$ cat config.mk
export PLATFORM = ihp-sg13g2
export DESIGN_NAME = seq_divider_flat
export DESIGN_NICKNAME = d
export VERILOG_FILES = /design/src/rtl/seq_divider_if.sv /design/src/rtl/seq_divider.sv /design/src/flat_wrapper.sv
export SDC_FILE = /design/constraint.sdc
export NUM_CORES = 1
export LEC_CHECK = 0
export BUFFER_PORTS_ARGS = -buffer_cell sg13g2_buf_2
export CORE_MARGIN = 20
export CORE_UTILIZATION = 40
export DETAILED_ROUTE_END_ITERATION = 7
export HOLD_SLACK_MARGIN = 0.12
export PLACE_DENSITY = 0.57
export SLEW_MARGIN = 20
export SYNTH_ARGS = -nofsm -noshare
export SYNTH_HDL_FRONTEND = slang
export SYNTH_SLANG_ARGS = --single-unit
export TNS_END_PERCENT = 100
$ cat constraint.sdc
create_clock -name clk -period 1.7 [get_ports clk]
set_input_delay 0.17 -clock clk [delete_from_list [all_inputs] [get_ports clk]]
set_output_delay 0.17 -clock clk [all_outputs]
set_load 0.03 [all_outputs]
$ cat src/rtl/seq_divider_if.sv
// Handshake and operand/result bundle for the sequential divider.
// The divider uses the slave modport; the requester uses master.
interface seq_divider_if #(
  parameter int WIDTH = 4
);
  logic             start;
  logic [WIDTH-1:0] dividend;
  logic [WIDTH-1:0] divisor;
  logic             busy;
  logic             done;
  logic [WIDTH-1:0] quotient;
  logic [WIDTH-1:0] remainder;
  logic             div_by_zero;

  modport master (
    output start, dividend, divisor,
    input  busy, done, quotient, remainder, div_by_zero
  );

  modport slave (
    input  start, dividend, divisor,
    output busy, done, quotient, remainder, div_by_zero
  );
endinterface

$ cat src/rtl/seq_divider.sv
// Multi-cycle unsigned restoring divider producing one quotient bit per clock.
// Results stay in registers until the next accepted start.
module seq_divider #(
  parameter int WIDTH = 4
) (
  input  logic           clk,
  input  logic           rst_n,
  seq_divider_if.slave   bus
);
  localparam int            CW       = $clog2(WIDTH + 1);
  localparam logic [CW-1:0] CNT_LAST = CW'(WIDTH - 1);
  localparam logic [CW-1:0] CNT_ONE  = CW'(32'd1);

  typedef enum logic [1:0] {
    S_IDLE = 2'd0,
    S_CALC = 2'd1,
    S_DONE = 2'd2
  } state_t;

  state_t           state_q, state_d;
  logic [WIDTH-1:0] q_q, q_d;
  logic [WIDTH:0]   r_q, r_d;
  logic [CW-1:0]    cnt_q, cnt_d;
  logic [WIDTH-1:0] dvsr_q, dvsr_d;
  logic [WIDTH-1:0] quot_q, quot_d;
  logic [WIDTH-1:0] rem_q, rem_d;
  logic             dbz_q, dbz_d;
  logic             busy_q, busy_d;
  logic             done_q, done_d;

  logic [WIDTH:0]   rs_s;
  logic [WIDTH:0]   t_s;

  // Trial subtraction: the top bit of t_s is the borrow.
  assign rs_s = {r_q[WIDTH-1:0], q_q[WIDTH-1]};
  assign t_s  = rs_s - {1'b0, dvsr_q};

  // State and datapath registers.
  always_ff @(posedge clk or negedge rst_n) begin
    if (!rst_n) begin
      state_q <= S_IDLE;
      q_q     <= {WIDTH{1'b0}};
      r_q     <= {(WIDTH+1){1'b0}};
      cnt_q   <= {CW{1'b0}};
      dvsr_q  <= {WIDTH{1'b0}};
      quot_q  <= {WIDTH{1'b0}};
      rem_q   <= {WIDTH{1'b0}};
      dbz_q   <= 1'b0;
      busy_q  <= 1'b0;
      done_q  <= 1'b0;
    end else begin
      state_q <= state_d;
      q_q     <= q_d;
      r_q     <= r_d;
      cnt_q   <= cnt_d;
      dvsr_q  <= dvsr_d;
      quot_q  <= quot_d;
      rem_q   <= rem_d;
      dbz_q   <= dbz_d;
      busy_q  <= busy_d;
      done_q  <= done_d;
    end
  end

  // Next-state and next-output logic.
  always_comb begin
    state_d = state_q;
    q_d     = q_q;
    r_d     = r_q;
    cnt_d   = cnt_q;
    dvsr_d  = dvsr_q;
    quot_d  = quot_q;
    rem_d   = rem_q;
    dbz_d   = dbz_q;
    busy_d  = busy_q;
    done_d  = 1'b0;

    case (state_q)
      S_IDLE: begin
        if (bus.start) begin
          if (bus.divisor != {WIDTH{1'b0}}) begin
            q_d     = bus.dividend;
            r_d     = {(WIDTH+1){1'b0}};
            cnt_d   = {CW{1'b0}};
            dvsr_d  = bus.divisor;
            busy_d  = 1'b1;
            state_d = S_CALC;
          end else begin
            quot_d  = {WIDTH{1'b1}};
            rem_d   = bus.dividend;
            dbz_d   = 1'b1;
            done_d  = 1'b1;
            state_d = S_DONE;
          end
        end else begin
          state_d = S_IDLE;
        end
      end
      S_CALC: begin
        if (!t_s[WIDTH]) begin
          r_d = t_s;
          q_d = {q_q[WIDTH-2:0], 1'b1};
        end else begin
          r_d = rs_s;
          q_d = {q_q[WIDTH-2:0], 1'b0};
        end
        cnt_d = cnt_q + CNT_ONE;
        // Last iteration publishes the freshly computed Q/R directly.
        if (cnt_q == CNT_LAST) begin
          quot_d  = q_d;
          rem_d   = r_d[WIDTH-1:0];
          dbz_d   = 1'b0;
          busy_d  = 1'b0;
          done_d  = 1'b1;
          state_d = S_DONE;
        end else begin
          state_d = S_CALC;
        end
      end
      S_DONE: begin
        state_d = S_IDLE;
      end
      default: begin
        busy_d  = 1'b0;
        state_d = S_IDLE;
      end
    endcase
  end

  assign bus.busy        = busy_q;
  assign bus.done        = done_q;
  assign bus.quotient    = quot_q;
  assign bus.remainder   = rem_q;
  assign bus.div_by_zero = dbz_q;
endmodule

$ cat src/flat_wrapper.sv
// flat-port wrapper written by rule: the top's interface ports become plain ports
module seq_divider_flat 
#(
  parameter int WIDTH = 4
)
  (clk, rst_n, bus_start, bus_dividend, bus_divisor, bus_busy, bus_done, bus_quotient, bus_remainder, bus_div_by_zero);
  seq_divider_if #(.WIDTH(WIDTH)) bus_i ();
  input  logic clk;
  input  logic rst_n;
  input wire logic [$bits(bus_i.start)-1:0] bus_start;
  input wire logic [$bits(bus_i.dividend)-1:0] bus_dividend;
  input wire logic [$bits(bus_i.divisor)-1:0] bus_divisor;
  output wire logic [$bits(bus_i.busy)-1:0] bus_busy;
  output wire logic [$bits(bus_i.done)-1:0] bus_done;
  output wire logic [$bits(bus_i.quotient)-1:0] bus_quotient;
  output wire logic [$bits(bus_i.remainder)-1:0] bus_remainder;
  output wire logic [$bits(bus_i.div_by_zero)-1:0] bus_div_by_zero;
  assign bus_i.start = bus_start;
  assign bus_i.dividend = bus_dividend;
  assign bus_i.divisor = bus_divisor;
  assign bus_busy = bus_i.busy;
  assign bus_done = bus_i.done;
  assign bus_quotient = bus_i.quotient;
  assign bus_remainder = bus_i.remainder;
  assign bus_div_by_zero = bus_i.div_by_zero;
  seq_divider #(.WIDTH(WIDTH)) u_core (.clk(clk), .rst_n(rst_n), .bus(bus_i));
endmodule
# After elaboration in Yosys (flattened, before gate mapping)
# Index checks and enable logic that the tools add are counted.
# word_totals
ff_bits	28
out_inout_bits	11
# classes
addsub	2
n_eq_ne	7
mux	34
bitwise	1
n_reduce_logical	7
# op_table
op	n
4-bit two-way mux	11
4-bit one-hot mux with 2 select lines	4
1-bit two-way mux	9
4-bit AND reduction	2
2-bit two-way mux	3
3-bit two-way mux	2
3-bit one-hot mux with 2 select lines	1
3-bit AND reduction	2
5-bit by 4-bit subtractor with 5-bit output	1
2-bit by 1-bit != test with 1-bit output, second input constant	2
2-bit != test, second input constant	2
1-bit one-hot mux with 2 select lines	2
2-bit one-hot mux with 2 select lines	1
4-bit nonzero test	1
3-bit by 1-bit adder with 3-bit output, second input constant	1
3-bit by 2-bit == test with 1-bit output, second input constant	1
1-bit one-hot mux with 3 select lines	1
2-bit by 1-bit == test with 1-bit output, second input constant	1
2-bit == test, second input constant	1
2-bit logical NOT	1
2-bit nonzero test	1
1-bit NOT	1

# Logic depth before layout (Yosys ltp)
# Gate-level depths: netlist of run 1.
# logic_depth
depth_word	4
depth_mapped	8
mapped_depth_nobuf	6

# Least setup slack after synthesis of run 1
# Ideal clock, no wire load.
# synth_timing
kind	flip-flop to flip-flop
startpoint	register u_core.dvsr_q[0]
endpoint	register u_core.r_q[0]
setup_ns	0.128
arrival_ns	1.162
required_time_ns	1.572
path_slack_ns	0.410
path_stages_with_launch	7
path_cell_list	dfrbpq_1 nor2b_2 o21ai_1 a221oi_1 mux2_2 xor2_1 o21ai_1
# synth_via
elab_chain_cells	3
# synth_lines
element	line	rtl
start, declared	seq_divider.sv:24	logic [WIDTH-1:0] dvsr_q, dvsr_d;
start signal, assigned	seq_divider.sv:45	dvsr_q <= {WIDTH{1'b0}};
start signal, assigned	seq_divider.sv:56	dvsr_q <= dvsr_d;
5-bit by 4-bit subtractor with 5-bit output	seq_divider.sv:36	assign t_s = rs_s - {1'b0, dvsr_q};
4-bit two-way mux	seq_divider.sv:100	if (!t_s[WIDTH]) begin
4-bit one-hot mux with 2 select lines	seq_divider.sv:78	case (state_q)
end signal, assigned	seq_divider.sv:43	r_q <= {(WIDTH+1){1'b0}};
end signal, assigned	seq_divider.sv:54	r_q <= r_d;
end, declared	seq_divider.sv:22	logic [WIDTH:0] r_q, r_d;
# Every way passes these cells.
# A chain may end at the register's enable or synchronous reset.

# Worst setup path after layout of run 1
# layout_timing
startpoint	register u_core.dvsr_q[0]
endpoint	register u_core.r_q[1]
# Same word-level chain as after synthesis.

==> summary.txt, run 1 <==
Routing
  • Wire per inst: 25.44 microns
  • Pre-antenna DRT Iters: 4
  • Metal4 Wirelength: 102 microns
  • Drt via density: 6.420
  • Post-route ant nets: 0
  • Post-Route WL: 5.087 mm
  • Metal3 wire len: 2.213 mm
  • Vias: 1284
  • DRC Markers: 0
  • Metal2 WL: 2.771 mm
  • Number of DRC markers in iteration 0: 58

STA
  • Fin crit share: 91.23%
  • Fmax: 644.8 MHz
  • Final setup fails: 0
  • Clock Skew: 0.007716 ns
  • RSZ-0062 raised after global routing: no
  • Max-fanout violation count: 0
  • Sum Neg Setup Slack: 0 ns
  • Slew headroom: 83.88%
  • Pins Over Slew Limit: 0
  • Final worst path period need: 1.551 ns
  • Hold Vio Cnt, Final: 0
  • Slew @ Worst Pin: 0.4043 ns

Layout
  • Post-layout util: 46.25%
  • Layout filler cell count: 403
  • Most frequent cells in the layout: dfrbpq_1, buf_2, nor2_1, a21oi_1, o21ai_1
  • Final Cell Area: 3014 sq um
  • Share of layout cells above drive strength 1: 17.00%
  • Register cell area after layout: 1323 sq um
  • Nets@finish: 212
  • # diodes: 0
  • Multi-input gate area: 1276 sq um
  • Synth-to-Final Area Change: 11.33%
  • Commonest non-fill, non-tap cell in the layout: dfrbpq_1

GRT
  • Vias in the first global route: 1289
  • Grt total ovfl: 0
  • GRT Resource Usage Total: 4.998%
  • First-pass GRT wire length: 8.114 mm
  • Largest net degree at the start of global routing: 9
  • Antenna violations before repair: 0

Floorplan
  • Initial core utilization: 41.55%
  • DIE AREA: 14950 sq um
  • Rows: 21
  • Core Region: 6516 sq um
  • Tapcells: 0
  • Die width: 122.3 microns
  • Die H: 122.3 microns
  • I/O pins: 22

Worst setup path
  • CP arrival: 1.62 ns
  • WP data required: 1.77 ns
  • Crit end category: flip-flop
  • CP Launch Type: flip-flop
  • R2R Path Start: u_core.dvsr_q[0]
  • Critical path type: reg2reg
  • Crit path from: u_core.dvsr_q[0]
  • Crit path max fanout: 6
  • Path depth of the worst reg2reg path: 6

Logic synthesis
  • Synth Net Count: 179
  • Seq/Total Area, Yosys: 48.86%
  • Ys flop type: dfrbpq_1
  • Yosys cell types: 26
  • Ys Warns: 1
  • Average size of a mapped cell: 16.11 sq um
  • Synthesized area: 2707 sq um
  • Yosys reg bits: 27
  • Post-synthesis cell count: 168

Placed design
  • Detail Placement HPWL: 3.932 mm
  • Area post-placement: 2936 sq um
  • GPL Wtd Cong: 0.4830
  • I/O Buffers: 21

Pwr
  • Lkg Pwr: 229.8 nW
  • Max VDD drop: 5.323 mV
  • PD cells: 910.1 nW/um^2

Clock network
  • Post-cts hold buffer count: 0
  • Clock Latency Late Sink: 0.20 ns
  • CTS buffer count: 5
  • Post-CTS Repair Setup Buffers: 0
  • H-Tree Depth: 2
  • Cts repair resizes: 0
  • CTS clk-pin slew, worst paths: 0.05 ns
  • CTS sink cnt: 27
  • CTS root buf: buf_4
  • CTS tree: built
  • Clk buf depth: 2

Hold path
  • Hold/Removal Path Class: in2reg
  • Worst Hold Depth: 2
  • Hold_sp: bus_divisor[1]

Run status
  • Outcome: finished, final reports clean

Flow run
  • Number of max-cap violations: 0
[per-stage QoR]
stage                     power (mW)  hold WS (ns)  instances  setup slack [ns]
after floorplan                2.197        0.2670        168            0.4104
after global placement         2.472        0.2915        194            0.2800
after detailed placement       2.505        0.2933        194            0.2059
after CTS                      2.761        0.1565        200            0.1656
after global routing           2.932        0.1535        200          0.004163
final                          2.743        0.1631        200            0.1492
[synth_stat cells, types with 5 or more instances]
cell type,number,area (sq um)
o21ai_1,16,145.2
buf_1,8,58.06
nor2_1,18,130.6
a21oi_1,18,163.3
nand2b_1,9,81.65
nor2b_1,8,72.58
nand2_1,8,58.06
dfrbpq_1,27,1323
and2_1,5,45.36
inv_1,6,32.66
nand3_1,6,54.43
[metal layers]
layer   share of wire [%]  global-route usage, %
Metal5                  0                      0
Metal4                2.0                      0
Metal3                 44                  7.871
Metal2                 54                  12.69
[logic make-up after synthesis]
group,after synthesis,synth area share (%)
buffers and inverters,15,4.022
and+or+nand+nor,67,21.65
muxes,8,5.630
xor gates and xnor gates,5,2.681
AOI/OAI and AO/OA,46,17.15
DFF,27,48.86
[area by class of cell]
class                      instances  area share (%)
sequential                        27           43.89
multi-input combinational        126           42.32
timing repair buffer              34           9.512
clock buffer                       5           2.408
inverter                           7           1.686
clock inverter                     1          0.1806
[critical path, stage by stage (launching register included)]
cell and delay (ns):
dfrbpq_1 0.24, nor2b_2 0.19, o21ai_1 0.10, a221oi_1 0.37, xnor2_1 0.26, nand3_1 0.17, a22oi_1 0.09
[report_power, final]
group | total, mW | switching, mW | internal, mW
registers | 1.41 | 0.183 | 1.23
logic | 1.08 | 0.596 | 0.485
clock network | 0.252 | 0.141 | 0.111
total | 2.74 | 0.919 | 1.82
[registers in the layout, summed over array words and instances, names as in the netlist]
| register | flops |
|---|---|
| u_core.bus.quotient | 4 |
| u_core.bus.remainder | 4 |
| u_core.dvsr_q | 4 |
| u_core.q_q | 4 |
| u_core.r_q | 4 |
| u_core.cnt_q | 3 |
| u_core.bus.busy | 1 |
| u_core.bus.div_by_zero | 1 |
| u_core.bus.done | 1 |
| u_core.state_q | 1 |
[path summary, 6_finish.rpt]
kind	endpoint	slack (ns)
max	u_core.r_q[1]	0.15
min reg2reg	u_core.bus.quotient[0]	0.31
min	u_core.dvsr_q[1]	0.16
min in group asynchronous	u_core.cnt_q[2]	0.20
max reg2reg	u_core.r_q[1]	0.15
max in group asynchronous	u_core.bus.remainder[1]	1.04
No activity file was read; power rests on OpenSTA's default activity.
==> run 2: changes to the inputs <==
--- a/config.mk
+++ b/config.mk
@@ -11,6 +11,7 @@
 export DETAILED_ROUTE_END_ITERATION = 7
 export HOLD_SLACK_MARGIN = 0.12
 export PLACE_DENSITY = 0.57
+export REMOVE_ABC_BUFFERS = 1
 export SLEW_MARGIN = 20
 export SYNTH_ARGS = -nofsm -noshare
 export SYNTH_HDL_FRONTEND = slang
==> run 2 against run 1 <==
  * Non-clock buffer count fell by 2
  * Power fell by 0.43%
  * Critical path type unchanged
  * Register-to-register slack barely moved
  * Combinational power barely moved
==> summary.txt, run 2 (same netlist as run 1, synthesis figures left out) <==
Layout
  • Synth-to-Final Area Change: 10.72%
  • Post-layout util: 46.00%
  • # diodes: 0
  • Nets@finish: 210
  • Commonest non-fill, non-tap cell in the layout: dfrbpq_1
  • Final Cell Area: 2997 sq um
  • Share of layout cells above drive strength 1: 16.67%
  • Layout filler cell count: 394
  • Most frequent cells in the layout: dfrbpq_1, buf_2, nor2_1, a21oi_1, o21ai_1

Routing
  • Metal4 Wirelength: 134 microns
  • Metal3 wire len: 2.070 mm
  • DRC Markers: 0
  • Vias: 1269
  • Top Metal Used: Metal4
  • Drt via density: 6.409
  • Post-route ant nets: 0
  • Metal2 WL: 2.876 mm
  • Wire per inst: 25.66 microns
  • Post-Route WL: 5.080 mm
  • Number of DRC markers in iteration 0: 92
  • Pre-antenna DRT Iters: 4

Placed design
  • Detail Placement HPWL: 4.019 mm
  • Area post-placement: 2919 sq um
  • GPL Wtd Cong: 0.4692
  • I/O Buffers: 21
  • Dpl ws: 0.2048 ns

Worst setup path
  • Crit end category: flip-flop
  • Critical path's slowest cell: a221oi_1
  • Internal reg-to-reg setup slack: 0.14 ns
  • CP Launch Type: flip-flop
  • Max incr delay on CP: 0.37 ns
  • WP buf/inv: 0
  • Worst-path cell chain: nor2b_2 > a221oi_1 > a221oi_1 > xnor2_1 > nand4_1 > nand4_1
  • Delay-heaviest family, CP: compound AO/OA/AOI/OAI gates
  • CP arrival: 1.63 ns
  • WP data required: 1.77 ns
  • Critical path type: reg2reg
  • Crit path max fanout: 6

GRT
  • Grt total ovfl: 0
  • Vias in the first global route: 1314
  • First-pass GRT wire length: 8.258 mm
  • Largest net degree at the start of global routing: 9
  • Antenna violations before repair: 0
  • GRT Resource Usage Total: 5.090%

Pwr
  • Max VDD drop: 4.607 mV
  • Logic gate share of total power: 39.7%
  • Lkg Pwr: 234.2 nW
  • PD cells: 911.1 nW/um^2
  • Design Power: 2.731 mW
  • Sw Share: 33.29%
  • Part of the power in the clock network: 8.9%
  • Internal: 1.822 mW
  • Seq pwr share: 51.4%
  • Switching power: 909.2 uW

STA
  • Pins Over Slew Limit: 0
  • Slew @ Worst Pin: 0.4099 ns
  • Sum Neg Setup Slack: 0 ns
  • RSZ-0062 raised after global routing: no
  • Max-fanout violation count: 0
  • Slew headroom: 83.65%
  • Final worst slack: 0.1427 ns
  • Final worst path period need: 1.557 ns
  • Fmax: 642.1 MHz
  • Fin crit share: 91.61%
  • Clock Skew: 0.003676 ns
  • Final setup fails: 0
  • Hold Vio Cnt, Final: 0

Floorplan
  • Die width: 122.3 microns
  • Initial core utilization: 41.55%
  • Die H: 122.3 microns
  • I/O pins: 22
  • Core Region: 6516 sq um
  • DIE AREA: 14950 sq um
  • Tapcells: 0
  • Rows: 21

Clock network
  • Clock Latency Late Sink: 0.20 ns
  • CTS buffer count: 5
  • CTS sink cnt: 27
  • Clk buf depth: 2
  • CTS clk-pin slew, worst paths: 0.05 ns
  • H-Tree Depth: 2
  • Post-cts hold buffer count: 0
  • CTS root buf: buf_4
  • Cts repair resizes: 0
  • CTS tree: built
  • Post-CTS Repair Setup Buffers: 0

Run status
  • Outcome: finished, final reports clean

Flow run
  • Number of max-cap violations: 0

Hold path
  • Hold/Removal Path Class: in2reg
## run 2: worst paths after layout
check                                  startpoint                       to  depth (start not counted)
min in group asynchronous                   rst_n   u_core.bus.quotient[2]                          1
max in group asynchronous                   rst_n         u_core.dvsr_q[3]                          2
setup / recovery                 u_core.dvsr_q[0]  u_core.bus.remainder[0]                          6
hold / removal                     bus_divisor[1]         u_core.dvsr_q[1]                          2
setup reg to reg                 u_core.dvsr_q[0]  u_core.bus.remainder[0]                          6
hold reg to reg            u_core.bus.quotient[2]   u_core.bus.quotient[2]                          2
## run 2: layer usage
layer / GRT usage [%] / vias up
Metal4: 0.2921 / 0
Metal5: 0 / -
Metal1: - / 667
Metal2: 13.15 / 571
Metal3: 7.624 / 31
## run 2: per-stage QoR
step | instances | hold slack [ns]
after CTS | 198 | 0.1572
final | 198 | 0.1678
after global routing | 198 | 0.1561
after floorplan | 160 | 0.2670
after detailed placement | 192 | 0.2936
after global placement | 192 | 0.2927
## run 2: final cells by class
type                            count  area [sq um]  area share, %
Clock buffer                        5         72.58          2.421
Timing Repair Buffer               32         270.3          9.019
Inverter                            7         50.80          1.695
Clock inverter                      1         5.443         0.1816
Sequential cell                    27          1323          44.13
Multi-Input combinational cell    126          1276          42.55
## run 2: power groups by stage
stage | Combinational (mW) | Clock (mW) | Sequential [mW]
4_1_cts | 1.09 | 0.256 | 1.40
3_3_place_gp | 1.07 | 0 | 1.41
6_report | 1.08 | 0.244 | 1.40
2_1_floorplan | 0.711 | 0 | 1.46
5_1_grt | 1.21 | 0.274 | 1.43
3_5_place_dp | 1.09 | 0 | 1.41
